[src/rtl/serial_stream_tx.sv]
// serial_stream_tx
//   Shifts a right-justified frame of 1..32 bits out MSB-first, one bit per
//   cycle, with a stall input that freezes the bit position. Each frame is
//   followed by a single GAP cycle that pulses frame_done.
//
// Ports
//   clk         rising-edge clock
//   rst         asynchronous active-high reset
//   load_valid  frame offered on load_data/load_len
//   load_ready  frame can be accepted this cycle (IDLE, after reset release)
//   load_data   32-bit frame, bit load_len-1 sent first
//   load_len    frame length in bits, legal 1..32
//   stall       freezes shifting while high (SHIFT only)
//   bit_out     serial data bit
//   bit_valid   bit_out carries a stream bit this cycle
//   busy        frame in progress (SHIFT or GAP)
//   frame_done  one-cycle pulse in the GAP cycle after the last bit
//   len_err     one-cycle pulse after an illegal length was accepted
//   bits_sent   free-running count of valid bits since reset (wraps)
module serial_stream_tx (
  input  logic        clk,
  input  logic        rst,
  input  logic        load_valid,
  output logic        load_ready,
  input  logic [31:0] load_data,
  input  logic [5:0]  load_len,
  input  logic        stall,
  output logic        bit_out,
  output logic        bit_valid,
  output logic        busy,
  output logic        frame_done,
  output logic        len_err,
  output logic [15:0] bits_sent
);

  typedef enum logic [1:0] {
    IDLE  = 2'd0,
    SHIFT = 2'd1,
    GAP   = 2'd2
  } state_t;

  state_t      state_reg, state_next;
  logic [31:0] data_reg;
  logic [4:0]  idx_reg, idx_next;
  logic        ready_en_reg;
  logic        len_err_reg;
  logic [15:0] bits_sent_reg;
  logic        accept;
  logic        len_ok;

  // ready_en_reg holds load_ready low until the first edge after reset
  // release, so a frame can never be accepted in the release cycle.
  assign load_ready = (state_reg == IDLE) && ready_en_reg;
  assign accept     = load_valid && load_ready;
  assign len_ok     = (load_len != 6'd0) && (load_len <= 6'd32);

  always_comb begin
    state_next = state_reg;
    idx_next   = idx_reg;
    bit_out    = 1'b0;
    bit_valid  = 1'b0;
    busy       = 1'b0;
    frame_done = 1'b0;
    case (state_reg)
      IDLE: begin
        if (accept && len_ok) begin
          state_next = SHIFT;
          // len 32 truncates to 0; 0 - 1 wraps to 31, the MSB index.
          idx_next   = load_len[4:0] - 5'd1;
        end
      end
      SHIFT: begin
        busy      = 1'b1;
        bit_out   = data_reg[idx_reg];
        bit_valid = !stall;
        if (!stall) begin
          if (idx_reg == 5'd0) begin
            state_next = GAP;
          end else begin
            idx_next = idx_reg - 5'd1;
          end
        end
      end
      GAP: begin
        busy       = 1'b1;
        frame_done = 1'b1;
        state_next = IDLE;
      end
      default: begin
        state_next = IDLE;
      end
    endcase
  end

  always_ff @(posedge clk or posedge rst) begin
    if (rst) begin
      state_reg     <= IDLE;
      data_reg      <= 32'd0;
      idx_reg       <= 5'd0;
      ready_en_reg  <= 1'b0;
      len_err_reg   <= 1'b0;
      bits_sent_reg <= 16'd0;
    end else begin
      state_reg    <= state_next;
      idx_reg      <= idx_next;
      ready_en_reg <= 1'b1;
      len_err_reg  <= accept && !len_ok;
      if (accept) begin
        data_reg <= load_data;
      end
      if (bit_valid) begin
        bits_sent_reg <= bits_sent_reg + 16'd1;
      end
    end
  end

  assign len_err   = len_err_reg;
  assign bits_sent = bits_sent_reg;

endmodule

[config.mk]
export PLATFORM = ihp-sg13g2
export DESIGN_NAME = serial_stream_tx
export DESIGN_NICKNAME = d
export VERILOG_FILES = /design/src/rtl/serial_stream_tx.sv
export SDC_FILE = /design/constraint.sdc
export NUM_CORES = 1
export LEC_CHECK = 0
export ABC_AREA = 1
export BUFFER_PORTS_ARGS = -buffer_cell sg13g2_buf_2
export CORE_UTILIZATION = 25
export DETAILED_ROUTE_END_ITERATION = 10
export HOLD_SLACK_MARGIN = 0.05
export SKIP_LAST_GASP = 1
export SLEW_MARGIN = 10
export SYNTH_ARGS = -nofsm -noshare
export SYNTH_HDL_FRONTEND = slang
export SYNTH_SLANG_ARGS = --single-unit
export TNS_END_PERCENT = 30
[constraint.sdc]
create_clock -name clk -period 4.4 [get_ports clk]
set_input_delay 0.88 -clock clk [delete_from_list [all_inputs] [get_ports clk]]
set_output_delay 0.88 -clock clk [all_outputs]
set_load 0.05 [all_outputs]
# Yosys cells after proc, flatten, opt, wreduce, memory -nomap -nowiden
# Cells that the tools add are included.
# word_totals
register_bits	57
latch_bits	0
mem_bits_rw	0
mem_bits_ro	0
output_inout_bits	22
word_cells	45
mem_count	0
# classes
n_addsub	3
n_mul	0
n_div	0
order_cmp	2
eq_ne	6
n_shift	0
mux	14
bitwise_logic	0
reduce_logical	14
# ops
operator	n
adder 16 x 1 -> 16 bit (second input constant)	1
2-to-1 mux 5 bit	3
case mux 5 bit (2 select lines)	1
subtractor 5 x 1 -> 5 bit (second input constant)	2
less-or-equal comparator 6 bit (second input constant)	1
less-than comparator 5 x 6 -> 1 bit (second input constant)	1
2-to-1 mux 2 bit	3
!= test 2 bit (second input constant)	3
nonzero test 6 bit	1
binary-select mux 1 bit (select 5 bit)	1
logical AND 1 bit	5
logical NOT 5 bit	1
2-to-1 mux 1 bit	5
case mux 2 bit (2 select lines)	1
AND reduction 4 bit	1
AND reduction 3 bit	1
== test 2 x 1 -> 1 bit (second input constant)	1
== test 2 bit (second input constant)	1
logical NOT 1 bit	2
logical NOT 2 bit	1
!= test 2 x 1 -> 1 bit (second input constant)	1
nonzero test 2 bit	1
OR reduction 2 bit	1

# Logic depth before layout (Yosys ltp)
# Gate-level depths: netlist of run 1.
# depth
word_depth	6
mapped_depth	10
depth_no_buf	10

# Worst setup path before layout of run 1
# No wires, ideal clock.
# synth_path
kind	input port to output port
from	input port stall
to	output port bit_valid
arrival_ns	1.242
required_time_ns	3.520
slack_ns	2.278
path_stages	1
path_buffers	0
cell_sequence	nor3_2
# synth_via
elab_chain_cells	2
# synth_rtl
element	line_no	text
start, declared	27	input logic stall,
logical NOT 1 bit	n/a	
2-to-1 mux 1 bit	64	case (state_reg)
end, declared	29	output logic bit_valid,
# Every way passes these cells.

# Worst setup path in the final report of run 1
# layout_path
from	register idx_reg[2]
to	output port bit_out
# layout_via
elab_chain_cells	3
# layout_rtl
element	line_no	text
start, declared	44	logic [4:0] idx_reg, idx_next;
start signal, assigned	105	idx_reg <= idx_next;
binary-select mux 1 bit (select 5 bit)	74	bit_out = data_reg[idx_reg];
2-to-1 mux 1 bit (not written as such)	74	
2-to-1 mux 1 bit	64	
end, declared	28	output logic bit_out,
# Every way passes these cells. The select of a mux whose other input is x is not followed.

==> results.md, run 1 <==
- Outcome: finished, violations left
- Failing checks: max-fanout violations
- Main combinational cell family by area after synthesis: simple AND/OR/NAND/NOR gates
- Cts bufs inserted: 17
- Total negative slack: 0 ns
- Max-fanout violation count: 1
- Final setup violation count: 0
- Placer Congestion: 0.485
- N_diodes: 0
- Post-CTS Hold Fix Bufs: 0
- Share of the yosys chip area belonging to registers: 53.6%
- CTS tree: done
- Clock Sinks: 57
- NetSw: 0.000623 W
- Syn_area_per_cell: approximately 16 um2
- Max_cap viols: 0
- Vias in the first global route: 2445
- Initial DRC Count: 123
- Crit-path max FO: 8
- Compound-Gate Fraction of Synth Area: 5.58%
- Relative slew slack: between 90% and 100%
- Pin count of the biggest net entering global routing: 17
- Clock skew: 0.00482 ns
- Vias/cell: ~5.4
- Period Utilization, post-route: 53.2%
- Yosys cell types: 25
- Cell count after synthesis: approximately 330
- Startpoint Class: flip-flop
- Post-CTS Setup Inserts: 0
- DR vias: 2331
- Comb pwr share: 24.8%
- Most area-hungry cell type in the Yosys netlist: dfrbpq_1
- Initial antenna violation count: 0
- Clock transition at path regs: 0.03 ns
- GR Overflow Total: 0
- # fillers: approximately 1300
- Worst VDD drop: 0.00404 V
- Fin util: 32.8%
- DRC viols: 0
- Initial core utilization: 25.8%
- Share of cells above drive strength 1: 20.6%
- Critical Path End Type: primary output
- Fmax: 427 MHz
- RSZ-0062 raised after global routing: false
- Pwr/cell area: 360 nW/um2
- Placed cells: 407
- Post-synthesis xor/xnor area fraction: 3.90%
- Synth top cells by count: 88 x nand2_1, 57 x dfrbpq_1, 37 x inv_1
- DP HPWL: 8.05 mm
- Synth Warn #: 1
- Min cycle time layout: 2.34 ns
- H-tree Lvls: 4
- Leak pwr: 884 nW
- Pins Over Slew Limit: 0
- Row cnt: 37
- Avg WL per Cell: 23.3 um
- DRT Pass-1 Iters: 4
- Worst hold path class: flip-flop to flip-flop
- P_int: 0.00176 W
- Final WL: between 10 and 15 mm
- Total Nets Final: between 400 and 500
- Number of flip-flops in the largest register: 32
- Non-filler cells, final: 431
- Pre-CTS worst setup slack: 2.18 ns
- Global-route wire length before repair: around 16 mm
- Post-synthesis mux area share: between 4 and 5%
- Hold slack: 0.293 ns
- Clock share of power: 31.3%
- Syn Nets: 376
- Count leader, synth: nand2_1
- Synth Flop Type: dfrbpq_1
- Synth area leaders: dfrbpq_1 54%, nand2_1 12%, nand3_1 5.6%, mux2_1 4.5%, o21ai_1 4.2%
- Final setup margin: 2.06 ns
- Core area: 20100 um2
- Total track usage: 4.45%
- Worst EP arrival: 1.46 ns
- ANT nets after route: 0
- DIE AREA: 32100 um2
- PostCTS Resize Cnt: 0
- IO buf count: 63
- Area grow syn2layout: 26.8%
- Yosys reg bits: between 50 and 60
- Chip width: 179 um
- Worst skew pair latency: 0.29 ns
- CTS root buffer: buf_8
- Flop pwr share: 43.9%
- TAP cells: 0
- Clk buf depth: 2
- Setup CP Type: flip-flop to primary output
- Simple-gate share of the synthesized area: 25.7%
- Mapped Area: 5210 um2
- Ports: 64
- Worst-Margin Slew: 0.231 ns
- Fin. Hold Viols: 0
- Sw frac: between 20% and 30%
- Required time of the worst setup path: 3.52 ns
- Die Span Y: 179 um
- Top-area cell type share of the netlist area: 53.6%
-- power by group through the flow --
| stage | clock (W) | sequential, W | combinational, W |
|---|---|---|---|
| 2_1_floorplan | 0 | 0.00106 | 0.000429 |
| 3_3_place_gp | 0 | 0.00105 | 0.000582 |
| 3_5_place_dp | 0 | 0.00105 | 0.000590 |
| 4_1_cts | 0.000757 | 0.00105 | 0.000595 |
| 5_1_grt | 0.000782 | 0.00106 | 0.000666 |
| 6_report | 0.000746 | 0.00104 | 0.000589 |
-- layout make-up --
cell class	instances	area [um2]	area share, %
Timing Repair Buffer	85	731	11.1
Clock buffer	17	749	11.3
Multi-Input combinational cell	225	2060	31.3
Clock inverter	7	38.1	0.577
Inverter	39	220	3.33
Tie cell	1	7.26	0.110
Sequential cell	57	2790	42.3
-- worst max-delay path, cell delays in order (launching register included) --
cell and delay, ns:
dfrbpq_1 0.23, inv_1 0.17, buf_1 0.21, nand2_1 0.08, nand3_1 0.05, nand2_1 0.05
a21oi_1 0.08, nand2_1 0.06, nand3_1 0.05, nand2_1 0.07, buf_2 0.15
-- metal layers --
metal,global-route usage (%),wire [um],vias to the layer above,share of wire (%)
Metal5,0,0,-,0
Metal4,0,106,0,1.1
Metal3,6.62,4090,29,41
Metal2,11.7,5860,1005,58
Metal1,-,-,1297,-
-- cells in the final DEF (no fill, tap or decap), drive strengths merged --
cell type and instances:
inv 46, xor2 7, and2 1, xnor2 7, nor2b 7, nand3 32
nand4 1, o21ai 24, a21oi 8, dfrbpq 57, nor2 22, nand2 91
tiehi 1, nor3 4, mux2 13, buf 102, nand2b 8
-- through the flow --
step / cell area, um2 / total power (W)
2_1_floorplan: 5210 / 0.00149
3_3_place_gp: 5820 / 0.00163
3_5_place_dp: 5820 / 0.00164
4_1_cts: 6600 / 0.00240
5_1_grt: 6600 / 0.00251
6_report: 6600 / 0.00238
-- worst paths after layout --
check / start / end / slack [ns] / cells past startpoint
max in group asynchronous: rst / data_reg[0]$_DFFE_PP0P_ / 2.74 / 5
min: bits_sent[13]$_DFFE_PP0P_ / bits_sent[13]$_DFFE_PP0P_ / 0.29 / 1
max: idx_reg[2]$_DFFE_PP0P_ / bit_out / 2.06 / 10
min reg2reg: bits_sent[13]$_DFFE_PP0P_ / bits_sent[13]$_DFFE_PP0P_ / 0.29 / 1
max reg2reg: state_reg[1]$_DFFE_PP0P_ / data_reg[8]$_DFFE_PP0P_ / 2.77 / 6
min in group asynchronous: rst / data_reg[24]$_DFFE_PP0P_ / 0.96 / 2
-- cell families (layout without fill, tap and decap cells) --
logic type             count (synthesis)  after routing
XOR/XNOR                              14             14
multiplexers                          13             13
AO/OA/AOI/OAI                         32             32
AND/OR/NAND/NOR                      166            166
flip-flops                            57             57
buffers and inverters                 51            148
other                                  1              1
Power figures use the tool's default switching activity.
==> run 2, diff against run 1 <==
==> constraint.sdc (replaced) <==
create_clock -name clk -period 1.9 [get_ports clk]
set_input_delay 0.38 -clock clk [delete_from_list [all_inputs] [get_ports clk]]
set_output_delay 0.38 -clock clk [all_outputs]
set_load 0.05 [all_outputs]
==> run 2 against run 1 <==
Net effect:
- the run still ends with max-fanout violations unresolved
- non-clock buffer count grew 6
- critical endpoint unchanged
- first-iteration DRC count is 4.1% lower
- largest cell class unchanged
- die area is the same
==> results.md, run 2 (synthesis results as in run 1) <==
- H-tree Lvls: 4 (unchanged)
- Initial antenna violation count: 0 (unchanged)
- ANT nets after route: 0 (unchanged)
- Min cycle time layout: 1.75 ns
- # fillers: 1337 (+0.45%)
- R2r setup slk: 0.50 ns (-2.27 ns)
- Worst-Margin Slew: 0.249 ns (+0.0186 ns)
- Chip width: 179 um (unchanged)
- Number of flip-flops in the largest register: 32 (unchanged)
- Hold path startpoint: load_data[1]
- Clock transition at path regs: 0.03 ns (about the same)
- Avg WL per Cell: 24.1 um (+3.1%)
- Failing checks: max-fanout violations
- Ports: 64 (unchanged)
- Relative slew slack: 90.1% (-0.74 points)
- DR vias: 2408 (+3.3%)
- Placed cells: 413 (+1.5%)
- Pwr/cell area: 831 nW/um2 (+130%)
- Max_cap viols: 0 (unchanged)
- Pins Over Slew Limit: 0 (unchanged)
- CTS tree: done
- Fin. Hold Viols: 0 (unchanged)
- Critical Path End Type: primary output
- Total negative slack: 0 ns (unchanged)
- Post-route cell area: 6660 um2 (+0.82%)
- Metal2 WL: 6.14 mm (+4.8%)
- Reg2Reg Depth: 10 (+4)
- DIE AREA: 32100 um2 (unchanged)
- Period Utilization, post-route: between 90% and 100%
- Area grow syn2layout: 27.9%
- Routed wl Metal4: 168 um (+58%)
- Total Nets Final: 474 (+1.3%)
- Cts bufs inserted: 17 (unchanged)
- Worst skew pair latency: 0.29 ns (about the same)
- Worst VDD drop: 0.00792 V (+96%)
- Placer Congestion: 0.486 (+0.23%)
- Outcome: finished, violations left
- Min-Delay Endpoint: data_reg[1]$_DFFE_PP0P_
- Uppermost layer routed: Metal5
- GR Overflow Total: 0 (unchanged)
- N_diodes: 0 (unchanged)
- Worst EP arrival: 1.37 ns (-0.09 ns)
- Max-fanout violation count: 1 (unchanged)
- Crit-path max FO: 8 (unchanged)
- Global-route wire length before repair: 16.3 mm (+4.2%)
- Metal3 Wirelength: 4.21 mm (+2.8%)
- Terminus of the critical flop-to-flop path: idx_reg[3]$_DFFE_PP0P_
- Total track usage: 4.68% (+0.23 points)
- RSZ-0062 raised after global routing: false
- Clock Sinks: 57 (unchanged)
- Post-CTS Setup Inserts: 0 (unchanged)
- Initial DRC Count: 118 (-4.1%)
- RR Startpoint: state_reg[0]$_DFFE_PP0P_
- Final WL: 10.5 mm (+4.6%)
- TAP cells: 0 (unchanged)
- Placed instance area: 5870 um2 (+0.90%)
- DRC viols: 0 (unchanged)
- Clock skew: 0.00627 ns (+0.00144 ns)
- PostCTS Resize Cnt: 0 (unchanged)
- Most frequent cells in the layout: 88 x nand2_1, 65 x buf_2, 57 x dfrbpq_1, 44 x inv_1, 32 x nand3_1
- Vias/cell: 5.51 (+1.9%)
- Pin count of the biggest net entering global routing: 17 (unchanged)
- Row cnt: 37 (unchanged)
- Core area: 20100 um2 (unchanged)
- Required time of the worst setup path: 1.52 ns (-2.00 ns)
- Hold path cells: 3 (+2)
- Worst hold path class: input pin to flip-flop
- IO buf count: 63 (unchanged)
- Fmax: 570 MHz
- Die Span Y: 179 um (unchanged)
- DRT Pass-1 Iters: 4 (unchanged)
- Most common cell after layout, fill and taps aside: nand2_1
- Post-CTS Hold Fix Bufs: 0 (unchanged)
- Vias in the first global route: 2508 (+2.6%)
- Clk buf depth: 2 (unchanged)
- Initial core utilization: 25.8% (unchanged)
- Final setup violation count: 0 (unchanged)
- CTS root buffer: buf_8
- Startpoint Class: flip-flop
- DP HPWL: 8.36 mm (+3.9%)
- Leak pwr: 881 nW (-0.33%)
- Setup CP Type: flip-flop to primary output
- Share of cells above drive strength 1: 21.1% (+0.40 points)
- Non-filler cells, final: 437 (+1.4%)
==> run 2: cell count changes in the layout (fill, tap and decap cells not counted), sizes merged <==
cell | previous run | this run
buf | 102 | 108
==> run 2: layout make-up <==
cell class	instances	area, um2	area share, %
sequential	57	2790	41.9
multi-input combinational	225	2060	31.0
timing repair buffer	91	786	11.8
clock buffer	17	749	11.3
inverter	39	220	3.30
clock inverter	7	38.1	0.572
tie	1	7.26	0.109
==> run 2: how the worst max path moves through the flow <==
stage                           startpoint                       end  slack (ns)  cells past startpoint
floorplan                              rst  bits_sent[0]$_DFFE_PP0P_        0.31                      1
CTS                 idx_reg[2]$_DFFE_PP0P_                   bit_out        0.07                      9
finish              idx_reg[2]$_DFFE_PP0P_                   bit_out        0.15                      9
detailed placement  idx_reg[2]$_DFFE_PP0P_                   bit_out        0.39                      9
global placement    idx_reg[2]$_DFFE_PP0P_                   bit_out        0.44                      9
global route        idx_reg[2]$_DFFE_PP0P_                   bit_out       0.009                      9
==> run 2: critical path, stage by stage, from the launching register on <==
cell and delay, ns:
dfrbpq_1 0.23, inv_1 0.15, buf_2 0.16, nor2_1 0.05
o21ai_1 0.08, nand3_1 0.08, nand2_1 0.05, nand3_1 0.08
nand2_1 0.05, buf_2 0.15
==> run 2: per-layer routing <==
| layer | vias up | global-route usage [%] |
|---|---|---|
| Metal5 | - | 0 |
| Metal3 | 32 | 6.91 |
| Metal2 | 1065 | 12.3 |
| Metal4 | 2 | 0.112 |
| Metal1 | 1309 | - |
==> run 2: where the power goes <==
group          switching, W  internal [W]
registers          0.000156       0.00226
logic              0.000849      0.000550
clock network      0.000456       0.00127
total               0.00146       0.00407
==> run 2: stage by stage <==
stage | setup slack (ns) | total power, W | hold WS [ns] | util [%]
final | 0.146 | 0.00553 | 0.253 | 33.1
after CTS | 0.0734 | 0.00557 | 0.234 | 33.0
after floorplan | 0.313 | 0.00346 | 0.279 | -
after global placement | 0.442 | 0.00379 | 0.279 | 29.1
after detailed placement | 0.389 | 0.00383 | 0.281 | 29.1
after global routing | 0.00912 | 0.00583 | 0.222 | 33.1
